`src/rtl/wallace_dot_acc.sv`:
```
// wallace_dot_acc
//   Dot-product accumulator placed directly behind the 16x16 pipelined Wallace
//   multiplier. The multiplier cannot stall, so every issued op is tagged and
//   the tag travels through a LATENCY-deep delay line. When it comes out, it
//   lines up with the product of that op. Products of one vector are summed.
//   On the last element the sum and the element count go into a small result
//   FIFO. op_ready is a credit: it is high only while the FIFO still has room
//   for every last-element tag that is already in flight.
//
// Ports
//   clk_i        rising-edge clock
//   rst_ni       asynchronous active-low reset
//   op_valid_i   issuer presents a/b to the multiplier this cycle
//   op_last_i    qualifies op_valid_i: final element of the vector
//   op_ready_o   credit available; ops issued while low are not tagged
//   mul_p_i      multiplier product
//   mul_done_i   multiplier pipeline-filled flag
//   res_valid_o  FIFO head holds a completed dot product
//   res_ready_i  consumer takes the head when res_valid_o & res_ready_i
//   res_data_o   dot product (mod 2^ACC_W)
//   res_count_o  element count of that vector (saturating)
//   acc_ovf_o    sticky accumulator carry-out flag
module wallace_dot_acc #(
  parameter int LATENCY    = 6,
  parameter int ACC_W      = 40,
  parameter int CNT_W      = 8,
  parameter int FIFO_DEPTH = 4
) (
  input  logic             clk_i,
  input  logic             rst_ni,
  input  logic             op_valid_i,
  input  logic             op_last_i,
  output logic             op_ready_o,
  input  logic [31:0]      mul_p_i,
  input  logic             mul_done_i,
  output logic             res_valid_o,
  input  logic             res_ready_i,
  output logic [ACC_W-1:0] res_data_o,
  output logic [CNT_W-1:0] res_count_o,
  output logic             acc_ovf_o
);

  localparam int PTR_W = $clog2(FIFO_DEPTH);
  localparam int CRD_W = PTR_W + 1;

  typedef struct packed {
    logic [ACC_W-1:0] data;
    logic [CNT_W-1:0] cnt;
  } res_t;

  // ---------------------------------------------------------------- tagging
  logic               accepted;
  logic [LATENCY-1:0] vld_pipe_q, lst_pipe_q;
  logic               tag_v, tag_last;

  assign accepted = op_valid_i & op_ready_o;
  assign tag_v    = vld_pipe_q[LATENCY-1];
  assign tag_last = lst_pipe_q[LATENCY-1];

  always_ff @(posedge clk_i or negedge rst_ni) begin
    if (!rst_ni) begin
      vld_pipe_q <= '0;
      lst_pipe_q <= '0;
    end else begin
      vld_pipe_q <= {vld_pipe_q[LATENCY-2:0], accepted};
      lst_pipe_q <= {lst_pipe_q[LATENCY-2:0], accepted & op_last_i};
    end
  end

  // ------------------------------------------------------------ accumulator
  logic [ACC_W-1:0] acc_q, acc_d;
  logic [CNT_W-1:0] cnt_q, cnt_d, cnt_next;
  logic             ovf_q, ovf_d;
  logic [31:0]      prod;
  logic [ACC_W:0]   sum;
  logic             push;

  // A tagged slot without mul_done still counts as an element and adds zero.
  assign prod     = mul_done_i ? mul_p_i : 32'd0;
  assign sum      = {1'b0, acc_q} + {{(ACC_W+1-32){1'b0}}, prod};
  assign cnt_next = (cnt_q == {CNT_W{1'b1}}) ? cnt_q : cnt_q + CNT_W'(1);
  assign push     = tag_v & tag_last;

  always_comb begin
    acc_d = acc_q;
    cnt_d = cnt_q;
    ovf_d = ovf_q;
    if (tag_v) begin
      ovf_d = ovf_q | sum[ACC_W];
      if (tag_last) begin
        // The finished sum goes to the FIFO. The next vector starts from zero
        // on the same edge, so no bubble is needed between vectors.
        acc_d = '0;
        cnt_d = '0;
      end else begin
        acc_d = sum[ACC_W-1:0];
        cnt_d = cnt_next;
      end
    end
  end

  always_ff @(posedge clk_i or negedge rst_ni) begin
    if (!rst_ni) begin
      acc_q <= '0;
      cnt_q <= '0;
      ovf_q <= 1'b0;
    end else begin
      acc_q <= acc_d;
      cnt_q <= cnt_d;
      ovf_q <= ovf_d;
    end
  end

  assign acc_ovf_o = ovf_q;

  // ------------------------------------------------------------ result FIFO
  res_t             mem_q [FIFO_DEPTH];
  logic [PTR_W:0]   wr_q, rd_q;
  logic             empty, full, pop;

  assign empty       = (wr_q == rd_q);
  assign full        = (wr_q[PTR_W] != rd_q[PTR_W]) &&
                       (wr_q[PTR_W-1:0] == rd_q[PTR_W-1:0]);
  assign res_valid_o = ~empty;
  assign pop         = res_valid_o & res_ready_i;
  assign res_data_o  = mem_q[rd_q[PTR_W-1:0]].data;
  assign res_count_o = mem_q[rd_q[PTR_W-1:0]].cnt;

  always_ff @(posedge clk_i or negedge rst_ni) begin
    if (!rst_ni) begin
      wr_q <= '0;
      rd_q <= '0;
      for (int i = 0; i < FIFO_DEPTH; i++) mem_q[i] <= '0;
    end else begin
      if (push) begin
        mem_q[wr_q[PTR_W-1:0]] <= '{data: sum[ACC_W-1:0], cnt: cnt_next};
        wr_q <= wr_q + 1'b1;
      end
      if (pop) rd_q <= rd_q + 1'b1;
    end
  end

  // ----------------------------------------------------------------- credits
  // reserved = FIFO occupancy + last-tags still in the delay line. It goes up
  // when a last is accepted and down when an entry is popped. Because
  // op_ready_o gates every op, not only lasts, a vector is never split.
  logic [CRD_W-1:0] reserved_q, reserved_d;
  logic             take;

  assign take = accepted & op_last_i;

  always_comb begin
    reserved_d = reserved_q;
    case ({take, pop})
      2'b10:   reserved_d = reserved_q + 1'b1;
      2'b01:   reserved_d = reserved_q - 1'b1;
      default: reserved_d = reserved_q;
    endcase
  end

  always_ff @(posedge clk_i or negedge rst_ni) begin
    if (!rst_ni) reserved_q <= '0;
    else         reserved_q <= reserved_d;
  end

  assign op_ready_o = (reserved_q < CRD_W'(FIFO_DEPTH));

`ifndef SYNTHESIS
  // Credits make a push into a full FIFO without a matching pop unreachable.
  a_no_overflow: assert property (@(posedge clk_i) disable iff (!rst_ni)
    !(push && full && !pop));
`endif

endmodule

```
`config.mk`:
```
export PLATFORM = asap7
export DESIGN_NAME = wallace_dot_acc
export DESIGN_NICKNAME = d
export VERILOG_FILES = /design/src/rtl/wallace_dot_acc.sv
export SDC_FILE = /design/constraint.sdc
export NUM_CORES = 1
export LEC_CHECK = 0
export BUFFER_PORTS_ARGS = -buffer_cell BUFx2_ASAP7_75t_R
export CAP_MARGIN = 15
export CORE_MARGIN = 1
export CORE_UTILIZATION = 55
export CORNER = TC
export DETAILED_ROUTE_END_ITERATION = 7
export PLACE_DENSITY = 0.75
export SKIP_CTS_REPAIR_TIMING = 1
export SYNTH_ARGS = -nofsm -noshare
export SYNTH_HDL_FRONTEND = slang
export SYNTH_SLANG_ARGS = --single-unit
export TNS_END_PERCENT = 10
```
`constraint.sdc`:
```
# times in ps, capacitances in fF
create_clock -name clk_i -period 800 [get_ports clk_i]
set_clock_uncertainty 10 [all_clocks]
set_input_delay 120 -clock clk_i [delete_from_list [all_inputs] [get_ports clk_i]]
set_output_delay 120 -clock clk_i [all_outputs]
set_load 1 [all_outputs]
```
==> results of run 1 <==
-- cell families after synthesis --
kind of cell / after synthesis
flops: 262
other cells: 1
buf+inv: 297
fa+ha+maj: 17
simple gates: 518
xor+xnor: 102
compound gates: 607
-- layout make-up --
type	count	area, µm²	share of cell area, %
multi-input cells	1244	128	47.8
flip-flops and latches	262	99.3	37.0
tie cells	262	11.5	4.26
clock buffers	56	8.60	3.20
repair buffers	104	8.34	3.10
inverters	169	7.42	2.76
well taps	154	4.49	1.67
clock inverters	6	0.700	0.260
-- critical path: stages (launching register included) --
cell and delay (ps):
DFFASRHQNx1_ASAP7_75t_R 168, BUFx10_ASAP7_75t_R 77, NAND2x1_ASAP7_75t_R 17, OA211x2_ASAP7_75t_R 40, AO21x1_ASAP7_75t_R 24, BUFx2_ASAP7_75t_R 22
-- registers in the layout, indices dropped and copies added (netlist names) --
| signal | cells |
|---|---|
| lst_pipe_q | 6 |
| acc_q | 40 |
| cnt_q | 8 |
| rd_q | 3 |
| acc_ovf_o | 1 |
| wr_q | 3 |
| reserved_q | 3 |
| mem_q | 192 |
| vld_pipe_q | 6 |
-- synthesized netlist by cell type (all sizes together), types with 4 or more instances --
| master | n | share of area (%) |
|---|---|---|
| AND4 | 5 | 0.21 |
| MAJ | 15 | 0.80 |
| OR4 | 7 | 0.29 |
| OA211 | 76 | 3.6 |
| NOR2 | 162 | 5.8 |
| OR2 | 25 | 0.89 |
| BUF | 128 | 4.1 |
| AOI21 | 9 | 0.43 |
| NAND2 | 105 | 3.7 |
| XOR2 | 8 | 0.53 |
| INV | 169 | 3.0 |
| AND2 | 167 | 6.0 |
| AND3 | 27 | 0.96 |
| AO211 | 4 | 0.38 |
| AO22 | 66 | 3.5 |
| AO32 | 27 | 1.3 |
| AO221 | 7 | 0.42 |
| DFFASRHQN | 262 | 40 |
| OAI21 | 34 | 1.6 |
| OR3 | 19 | 0.68 |
| AO21 | 301 | 11 |
| OA21 | 66 | 2.7 |
| XNOR2 | 94 | 6.2 |
-- path summary, 6_finish.rpt --
kind,startpoint,endpoint,slack (ps),depth (start not counted)
setup / recovery,rd_q[1],res_data_o[25],182,5
hold / removal,rst_ni,mem_q[50],12,1
setup reg to reg,acc_q[0],mem_q[46],270,12
hold reg to reg,lst_pipe_q[2],lst_pipe_q[3],33,1
max in group asynchronous,rst_ni,mem_q[148],533,2
min in group clk_i,op_valid_i,vld_pipe_q[0],30,2
-- power by group through the flow --
stage	sequential (µW)	clock [µW]	combinational, µW
2_1_floorplan	542	0	778
3_3_place_gp	562	0	901
3_5_place_dp	564	0	907
4_1_cts	558	354	911
5_1_grt	565	368	955
6_report	558	351	909
-- layer usage --
metal	track usage, %	wire [µm]	vias up	share of wire (%)
M7	0	0	-	0
M6	0	0	0	0
M5	1.68	101	2	2.0
M4	2.39	536	101	11
M3	23.4	2540	1056	51
M2	27.3	1820	9528	36
M1	-	-	6334	-
-- per-stage QoR --
stage	hold slack [ps]	instances	utilization [%]	setup slack (ps)	area (µm²)
after floorplan	36.6	2065	-	95.3	257
after global placement	36.9	2195	59.3	190	259
after detailed placement	37.1	2195	59.3	186	259
after CTS	19.8	2257	61.4	197	269
after global routing	13.4	2257	61.4	161	269
final	12.5	2257	61.4	182	269
==> qor.tcl, run 1 <==
set qor(worstPathArrival_ps) 488
set qor(failing_checks) {slew limit}
set qor(power.share.switching_pct) 38.1
set qor(seqPwrFrac_pct) 30.7
set qor(worst_margin_slew_ps) 372
set qor(cellLeakagePower_uw) 0.196
set qor(clock_edge_transition_at_the_registers_on_the_reported_setup_and_hold_paths_ps) 15
set qor(yosys.cell_types.count) 43
set qor(ir_drop_v) 0.00331
set qor(area.growth.synth_to_final_pct) 9.58
set qor(power_switching_uw) 692
set qor(pwr-share-clk_pct) 19.3
set qor(synthXorXnorAreaFrac_pct) 6.73
set qor(n_fill_cell) 2294
set qor(required_ps) 670
set qor(clock.fmax_ghz) 1.62
set qor(num-nets-final) 2118
set qor(fin_tns_setup_ps) 0
set qor(period_share_pct) 77.3
set qor(via_count) 17021
set qor(largest_net_degree_at_the_start_of_global_routing) 136
set qor(detail_route.vias_per_cell) 7.54
set qor(maxSlewViolCount) 140
set qor(final_layout_size_suffix_gt1_share_pct) 29.9
set qor(grt_setup_unrepaired) {false}
set qor(synthAdderAreaFrac_pct) 0.969
set qor(drt_first_pass_iters) 4
set qor(final_antenna_net_count) 0
set qor(rows) 77
set qor(detail_route.wirelength_um) 5000
set qor(synth_compound_area_share_pct) 26.1
set qor(antenna_cells_inserted) 0
set qor(detail_route.iter0.violations) 467
set qor(outcome) {complete, but fails checks}
set qor(grt_overflow_total) 0
set qor(dieHeight_um) 23.1
set qor(worstSetupEndpointType) {primary output}
set qor(synth-simple-area-share_pct) 18.6
set qor(worstHoldPathType) {primary input to async pin}
set qor(power-per-cell-area_nw_per_um2) 6770
set qor(timing.final.crit_period_ps) 618
set qor(cts_sinks) 262
set qor(die-area_um2) 534
set qor(drc) 0
set qor(yosys_most_used_dff) {DFFASRHQNx1_ASAP7_75t_R}
set qor(max_cap_violations) 0
set qor(worstPathMaxFanout) 72
set qor(clock_path_buffers) 3
set qor(cts-htree-levels) 2
set qor(seq_area_frac_synth_pct) 40.5
set qor(start_util_pct) 56.0
set qor(startpoint_type_of_the_worst_setup_path) {flop}
set qor(most_common_library_cell_in_the_layout_ignoring_fill_and_taps) {AO21x1_ASAP7_75t_R}
set qor(gp_congestion) 0.552
set qor(synth.cell_area_um2) 245
set qor(tritoncts) {done}
set qor(timing.setup.critical_path_class) {flop to primary output}
set qor(synth_warnings) 1
set qor(design.portCount) 89
set qor(internal_power_uw) 1130
set qor(place.detailed.hpwl_um) 3280
set qor(cts_inserted_buffers) 35
set qor(route.detailed.wl_per_inst_um) 2.21
set qor(layout_common_cells) {AO21x1_ASAP7_75t_R (295), DFFASRHQNx1_ASAP7_75t_R (262), TIEHIx1_ASAP7_75t_R (262)}
set qor(postSynthAreaPerCell_um2) 0.136
set qor(relSlewSlack_pct) -16.1
set qor(report.final.hold_viol_count) 0
set qor(power.share.combinational_pct) 50.0
set qor(synth.ff_latch_count) 262
set qor(worstSkewPairLatency_ps) 99
set qor(grt_first_pass_wirelength_um) 7920
set qor(clock_tree.root_cell) {BUFx4_ASAP7_75t_R}
set qor(timing.final.setup_violations) 0
set qor(first_global_vias) 15463
set qor(grt.total_usage_pct) 11.2
set qor(coreArea_um2) 438
set qor(synth_cells) 1804
set qor(report.power.total_uw) 1820
set qor(ys_async_sr_fraction_pct) 100
set qor(port_buffers) 88
set qor(die_width_um) 23.1
set qor(synth_comb_area_leader) {compound AO/OA/AOI/OAI gates}
Power figures use the tool's default switching activity.
==> run 2, diff against run 1 <==
--- a/config.mk
+++ b/config.mk
@@ -11,7 +11,7 @@
 export CORE_UTILIZATION = 55
 export CORNER = TC
 export DETAILED_ROUTE_END_ITERATION = 7
-export PLACE_DENSITY = 0.75
+export PLACE_DENSITY = 0.78
 export SKIP_CTS_REPAIR_TIMING = 1
 export SYNTH_ARGS = -nofsm -noshare
 export SYNTH_HDL_FRONTEND = slang
==> constraint.sdc (replaced) <==
# times in ps, capacitances in fF
create_clock -name clk_i -period 565 [get_ports clk_i]
set_clock_uncertainty 10 [all_clocks]
set_input_delay 84.75 -clock clk_i [delete_from_list [all_inputs] [get_ports clk_i]]
set_output_delay 84.75 -clock clk_i [all_outputs]
set_load 1 [all_outputs]
==> run 2 against run 1 <==
  * The flow now finishes without violations
  * Register-to-register slack got worse by 220 ps
  * Non-clock buffer count increased by 8
  * Sequential share of layout area is 0.058 points lower
  * Hold slack got worse by 5.0 ps
  * Routed wire length fell by 1.6%
  * Via count barely moved
  * Count of clock-buffer cells in the layout shrank 1
  * Utilization up 0.097 points
==> qor.tcl, run 2 (synthesis results as in run 1) <==
set qor(outcome) {finished, final reports clean}
set qor(dp_cells) 2200 ;# +0.23%
set qor(clock_path_buffers) 3 ;# unchanged
set qor(antenna_cells_inserted) 0 ;# unchanged
set qor(post-route-cell-area_um2) 269 ;# +0.16%
set qor(layout_common_cells) {AO21x1_ASAP7_75t_R (295), DFFASRHQNx1_ASAP7_75t_R (262), TIEHIx1_ASAP7_75t_R (262)}
set qor(num-nets-final) 2125 ;# +0.33%
set qor(most_common_library_cell_in_the_layout_ignoring_fill_and_taps) {AO21x1_ASAP7_75t_R}
set qor(timing.final.crit_period_ps) 530
set qor(worstSkewPairLatency_ps) 98 ;# about the same
set qor(final_antenna_net_count) 0 ;# unchanged
set qor(max_ffs_per_register) 192 ;# unchanged
set qor(cts_inserted_buffers) 34 ;# -2.9%
set qor(cts-htree-levels) 2 ;# unchanged
set qor(critPathSlowestCell) {OA211x2_ASAP7_75t_R}
set qor(maxSlewViolCount) 0 ;# -100%
set qor(placement.cell_area_um2) 260 ;# +0.31%
set qor(die_width_um) 23.1 ;# unchanged
set qor(largest_net_degree_at_the_start_of_global_routing) 136 ;# unchanged
set qor(first_global_vias) 15447 ;# -0.10%
set qor(clock_tree.root_cell) {BUFx4_ASAP7_75t_R}
set qor(drc) 0 ;# unchanged
set qor(final_layout_size_suffix_gt1_share_pct) 30.1 ;# +0.19 points
set qor(coreArea_um2) 438 ;# unchanged
set qor(period_share_pct) 93.7
set qor(utilization_pct) 61.5 ;# +0.097 points
set qor(n_fill_cell) 2333 ;# +1.7%
set qor(clock_edge_transition_at_the_registers_on_the_reported_setup_and_hold_paths_ps) 15 ;# about the same
set qor(die-area_um2) 534 ;# unchanged
set qor(detail_route.vias_per_cell) 7.53 ;# -0.15%
set qor(max_cap_violations) 0 ;# unchanged
set qor(grt_setup_unrepaired) {false}
set qor(route.detailed.wl_per_inst_um) 2.18 ;# -1.7%
set qor(design.portCount) 89 ;# unchanged
set qor(cellLeakagePower_uw) 0.197 ;# +0.84%
set qor(relSlewSlack_pct) 5.34 ;# +21 points
set qor(area.growth.synth_to_final_pct) 9.76
set qor(timing.critical_path.cells) {BUFx6f > OA211x2 > AO21x1 > BUFx2}
set qor(required_ps) 470 ;# -200 ps
set qor(grt_first_pass_wirelength_um) 7830 ;# -1.2%
set qor(dieHeight_um) 23.1 ;# unchanged
set qor(ir_drop_v) 0.00535 ;# +62%
set qor(via_count) 17018 ;# -0.018%
set qor(clock.fmax_ghz) 1.89
set qor(startpoint_type_of_the_worst_setup_path) {flop}
set qor(drt_first_pass_iters) 4 ;# unchanged
set qor(detail_route.iter0.violations) 426 ;# -8.8%
set qor(worstSetupEndpointType) {primary output}
set qor(grt_overflow_total) 0 ;# unchanged
set qor(place.detailed.hpwl_um) 3310 ;# +1.1%
set qor(layout_top_registers) {mem_q: 192 flops, acc_q: 40 flops, cnt_q: 8 flops}
set qor(start_util_pct) 56.0 ;# unchanged
set qor(timing.final.setup_violations) 0 ;# unchanged
set qor(fin_cells) 2260 ;# +0.13%
set qor(port_buffers) 88 ;# unchanged
set qor(grt.total_usage_pct) 11.1 ;# -0.14 points
set qor(rows) 77 ;# unchanged
set qor(cts_sinks) 262 ;# unchanged
set qor(worstHoldPathType) {primary input to flop}
set qor(power-per-cell-area_nw_per_um2) 9520 ;# +41%
set qor(worstPathMaxFanout) 88 ;# +22%
set qor(worst_margin_slew_ps) 303 ;# -68.7 ps
set qor(timing.setup.critical_path_class) {flop to primary output}
set qor(report.final.hold_viol_count) 0 ;# unchanged
set qor(worstPathArrival_ps) 435 ;# -54 ps
set qor(worst_path_largest_cell_delay_ps) 84 ;# -84 ps
set qor(tritoncts) {done}
set qor(regMostFlops) {mem_q}
set qor(gp_congestion) 0.573 ;# +3.7%
set qor(detail_route.wirelength_um) 4920 ;# -1.6%
==> run 2: layout make-up <==
| cell class | instances | area [µm²] | area share, % |
|---|---|---|---|
| Sequential cell | 262 | 99.3 | 36.9 |
| Multi-Input combinational cell | 1244 | 128 | 47.7 |
| Tap cell | 154 | 4.49 | 1.67 |
| Timing Repair Buffer | 112 | 9.29 | 3.45 |
| Clock inverter | 2 | 0.190 | 0.0704 |
| Inverter | 169 | 7.42 | 2.76 |
| Clock buffer | 55 | 8.51 | 3.16 |
| Tie cell | 262 | 11.5 | 4.26 |
==> run 2: routing by layer <==
| layer | routed length, µm | track usage, % |
|---|---|---|
| M6 | 0 | 0 |
| M2 | 1730 | 25.8 |
| M3 | 2550 | 23.5 |
| M5 | 137 | 2.55 |
| M4 | 499 | 2.10 |
| M7 | 0 | 0 |
==> run 2: where the power goes <==
part | internal [µW] | switching [µW] | total [µW]
logic | 663 | 638 | 1300
clock network | 286 | 198 | 483
registers | 645 | 134 | 779
total | 1590 | 970 | 2560
==> run 2: per-stage QoR <==
| step | worst slack, ps | hold WS, ps | total power (µW) | TNS (ps) |
|---|---|---|---|---|
| final | 35.5 | 7.50 | 2560 | 0 |
| after detailed placement | -2.53 | 36.9 | 2080 | -5.29 |
| after global routing | 32.3 | 0.804 | 2660 | 0 |
| after CTS | 50.9 | -7.67 | 2570 | 0 |
| after global placement | 1.92 | 36.7 | 2070 | 0 |
| after floorplan | -20.5 | 36.6 | 1870 | -219 |
==> run 2: path summary, 6_finish.rpt <==
| kind | startpoint | end | slack (ps) | cells past startpoint |
|---|---|---|---|---|
| max | rd_q[1] | res_data_o[25] | 35 | 4 |
| min | op_last_i | lst_pipe_q[0] | 8 | 2 |
| max reg2reg | acc_q[0] | mem_q[142] | 51 | 12 |
| min reg2reg | lst_pipe_q[1] | lst_pipe_q[2] | 34 | 1 |
| max in group asynchronous | rst_ni | mem_q[175] | 369 | 3 |
| min in group asynchronous | rst_ni | reserved_q[2] | 9 | 2 |
==> run 2: critical path: cells and delay by family, from the launching register on <==
| family | cells | cell delay, ps |
|---|---|---|
| buf+inv | 2 | 61 |
| flops | 1 | 76 |
| compound gates | 2 | 110 |
==> run 3, diff against run 2 <==
--- a/config.mk
+++ b/config.mk
@@ -5,6 +5,7 @@
 export SDC_FILE = /design/constraint.sdc
 export NUM_CORES = 1
 export LEC_CHECK = 0
+export ABC_AREA = 1
 export BUFFER_PORTS_ARGS = -buffer_cell BUFx2_ASAP7_75t_R
 export CAP_MARGIN = 15
 export CORE_MARGIN = 1
==> run 3 against run 2 <==
  * Die area decreased by 4.1%
  * Sequential share of layout area increased by 1.1 points
  * Synthesized cell count decreased by 4.8%
  * Utilization increased by 0.36 points
  * Non-clock buffer count increased by 3
  * Clock power decreased by 2%
  * Count of clock-buffer cells in the layout decreased by 2
  * Register-to-register slack improved by 110 ps
  * Hold slack got worse by 0.24 ps
  * Critical path depth increased by 1
  * Critical endpoint is now res_data_o[2]
  * Largest power group unchanged
==> qor.tcl, run 3 <==
set qor(regMostFlops) {mem_q}
set qor(outcome) {finished, final reports clean}
set qor(start_util_pct) 55.5 ;# -0.53 points
set qor(hold_slack_ps) 7.26 ;# -0.242 ps
set qor(power_switching_uw) 1130 ;# +17%
set qor(max_ffs_per_register) 192 ;# unchanged
set qor(cts_inserted_buffers) 31 ;# -8.8%
set qor(grt_first_pass_wirelength_um) 7600 ;# -3.0%
set qor(report.final.hold_viol_count) 0 ;# unchanged
set qor(seq_area_frac_synth_pct) 42.4 ;# +1.9 points
set qor(synth.area.top_cells) {DFFASRHQNx1_ASAP7_75t_R (42%), NOR2x1_ASAP7_75t_R (9.2%), AOI21x1_ASAP7_75t_R (7.5%)}
set qor(pwr-share-clk_pct) 17.2 ;# -1.7 points
set qor(ir_drop_v) 0.00418 ;# -22%
set qor(gp_congestion) 0.603 ;# +5.2%
set qor(synth.cell_area_um2) 234 ;# -4.5%
set qor(grt_overflow_total) 0 ;# unchanged
set qor(die-area_um2) 512 ;# -4.1%
set qor(netlist.top_cell.by_area) {DFFASRHQNx1_ASAP7_75t_R}
set qor(layout_top_registers) {mem_q: 192 flops, acc_q: 40 flops, cnt_q: 8 flops}
set qor(largest_net_degree_at_the_start_of_global_routing) 134 ;# -1.5%
set qor(worst_margin_slew_ps) 303 ;# -0.283 ps
set qor(grt_setup_unrepaired) {false}
set qor(yosysTopAreaCellShare_pct) 42.4 ;# +1.9 points
set qor(detail_route.wirelength_um) 4760 ;# -3.2%
set qor(max_cap_violations) 0 ;# unchanged
set qor(power-per-cell-area_nw_per_um2) 10500 ;# +11%
set qor(final_layout_size_suffix_gt1_share_pct) 19.8 ;# -10 points
set qor(internal_power_uw) 1610 ;# +1.4%
set qor(worstPathMaxFanout) 23 ;# -74%
set qor(critical_path_buf_inv_count) 2 ;# unchanged
set qor(worst_path_largest_cell_delay_ps) 118 ;# +35 ps
set qor(synth_cells) 1717 ;# -4.8%
set qor(antenna_cells_inserted) 0 ;# unchanged
set qor(cellLeakagePower_uw) 0.181 ;# -8.4%
set qor(clock_edge_transition_at_the_registers_on_the_reported_setup_and_hold_paths_ps) 17 ;# +2 ps
set qor(ys_async_sr_fraction_pct) 100 ;# unchanged
set qor(worstPathArrival_ps) 452 ;# +17 ps
set qor(cts-htree-levels) 1 ;# -1
set qor(area.growth.synth_to_final_pct) 11.5
set qor(first_global_vias) 14494 ;# -6.2%
set qor(n_fill_cell) 2187 ;# -6.3%
set qor(final_antenna_net_count) 0 ;# unchanged
set qor(rows) 76 ;# -1.3%
set qor(synth_warnings) 1 ;# unchanged
set qor(maxSlewViolCount) 0 ;# unchanged
set qor(clock.fmax_ghz) 1.83 ;# -3.1%
set qor(timing.setup.critical_path_class) {flop to primary output}
set qor(timing.final.crit_period_ps) 546 ;# +16.8 ps
set qor(cts_sinks) 262 ;# unchanged
set qor(most_common_library_cell_in_the_layout_ignoring_fill_and_taps) {INVx1_ASAP7_75t_R}
set qor(detail_route.vias_per_cell) 7.16 ;# -5.0%
set qor(tritoncts) {done}
set qor(port_buffers) 88 ;# unchanged
set qor(yosys_most_used_dff) {DFFASRHQNx1_ASAP7_75t_R}
set qor(synth.ff_latch_count) 262 ;# unchanged
set qor(grt.total_usage_pct) 11.4 ;# +0.33 points
set qor(library_cell_with_the_highest_instance_count_after_synthesis) {INVx1_ASAP7_75t_R}
set qor(detail_route.iter0.violations) 395 ;# -7.3%
set qor(route.detailed.wl_per_inst_um) 2.14 ;# -1.4%
set qor(timing.critical_path.cells) {INVx1 > AO21x1 > AOI21x1 > AO221x1 > BUFx2}
set qor(timing.final.setup_violations) 0 ;# unchanged
set qor(worstSkewPairLatency_ps) 109 ;# +11 ps
set qor(num-nets-final) 2082 ;# -2.0%
set qor(seqPwrFrac_pct) 31.9 ;# +1.5 points
set qor(coreArea_um2) 422 ;# -3.6%
set qor(via_count) 15880 ;# -6.7%
set qor(yosys.cell_types.count) 34 ;# -21%
set qor(worstHoldPathType) {primary input to flop}
set qor(period_share_pct) 96.7 ;# +3.0 points
set qor(worst_path_dominant_cell_family) {buffers and inverters}
set qor(design.portCount) 89 ;# unchanged
set qor(fin_tns_setup_ps) 0 ;# unchanged
set qor(relSlewSlack_pct) 5.43 ;# +0.088 points
set qor(drc) 0 ;# unchanged
set qor(place.detailed.hpwl_um) 3430 ;# +3.4%
set qor(dieHeight_um) 22.6 ;# -2.1%
set qor(die_width_um) 22.6 ;# -2.1%
set qor(multi_input_area_um2) 115 ;# -11%
set qor(required_ps) 470 ;# about the same
set qor(power.share.combinational_pct) 50.9 ;# +0.2 points
set qor(layout_common_cells) {INVx1_ASAP7_75t_R (288), DFFASRHQNx1_ASAP7_75t_R (262), TIEHIx1_ASAP7_75t_R (262)}
set qor(critPathSlowestCell) {INVx1_ASAP7_75t_R}
set qor(startpoint_type_of_the_worst_setup_path) {flop}
set qor(postSynthAreaPerCell_um2) 0.136 ;# +0.34%
set qor(leading_post_synthesis_cells_by_instance_count) {INVx1_ASAP7_75t_R (290), DFFASRHQNx1_ASAP7_75t_R (262), NOR2x1_ASAP7_75t_R (245)}
set qor(register_area_um2) 99.3 ;# unchanged
set qor(power.share.switching_pct) 41.2 ;# +3.4 points
set qor(clock_tree.root_cell) {BUFx4_ASAP7_75t_R}
set qor(clock_path_buffers) 3 ;# unchanged
set qor(worstSetupEndpointType) {primary output}
set qor(drt_first_pass_iters) 4 ;# unchanged
==> run 3: worst reg2reg max path, stage delays in order, from the launching register on <==
cell,delay [ps]
DFFASRHQNx1_ASAP7_75t_R,80
INVx1_ASAP7_75t_R,18
BUFx3_ASAP7_75t_R,42
AND2x2_ASAP7_75t_R,63
INVx2_ASAP7_75t_R,101
OAI22x1_ASAP7_75t_R,53
==> run 3: cells by family (layout without fill, tap and decap cells) <==
logic type / Yosys count / in the layout / synth area share (%)
buffers and inverters: 383 / 472 / 8.51
and+or+nand+nor: 458 / 458 / 18.7
other: 1 / 262 / 0.0187
AOI/OAI and AO/OA: 547 / 547 / 25.8
DFF: 262 / 262 / 42.4
adders and majority gates: 2 / 2 / 0.174
xor gates and xnor gates: 64 / 64 / 4.38
==> run 3: path summary, 6_finish.rpt <==
check,from,endpoint,slack [ps],depth (start not counted)
setup / recovery,rd_q[1],res_data_o[2],19,5
max in group asynchronous,rst_ni,acc_q[2],378,4
hold reg to reg,lst_pipe_q[4],lst_pipe_q[5],33,1
setup reg to reg,vld_pipe_q[5],cnt_q[0],165,5
min in group asynchronous,rst_ni,mem_q[162],14,3
hold / removal,op_last_i,lst_pipe_q[0],7,3
==> run 3: power by group through the flow <==
stage | combinational [µW] | clock (µW) | sequential [µW]
4_1_cts | 1400 | 477 | 876
3_3_place_gp | 1380 | 0 | 882
2_1_floorplan | 1150 | 0 | 867
5_1_grt | 1470 | 497 | 886
3_5_place_dp | 1400 | 0 | 887
6_report | 1400 | 474 | 876
==> run 3: layout make-up <==
class	instances	share of cell area, %
timing repair buffer	115	3.48
sequential	262	38.0
multi-input combinational	1071	44.0
clock buffer	53	3.10
tap	152	1.70
tie	262	4.39
inverter	299	5.08
clock inverter	5	0.190
==> run 3: metal layers <==
layer,vias to the layer above,global-route usage (%),routed length [µm]
M1,5899,-,-
M2,8808,28.6,1740
M3,1067,23.2,2360
M4,106,2.46,565
M5,0,1.55,100
M6,0,0,0
M7,-,0,0
==> run 3: stage by stage <==
| stage | utilization, % | power [µW] | cells | worst slack, ps | cell area [µm²] |
|---|---|---|---|---|---|
| 3_3_place_gp | 59.7 | 2260 | 2155 | 93.8 | 252 |
| 3_5_place_dp | 59.7 | 2280 | 2155 | 87.6 | 252 |
| 4_1_cts | 61.7 | 2750 | 2213 | 14.3 | 261 |
| 6_report | 61.8 | 2750 | 2219 | 18.7 | 261 |
| 2_1_floorplan | - | 2020 | 1978 | 168 | 246 |
| 5_1_grt | 61.8 | 2850 | 2219 | 0.347 | 261 |
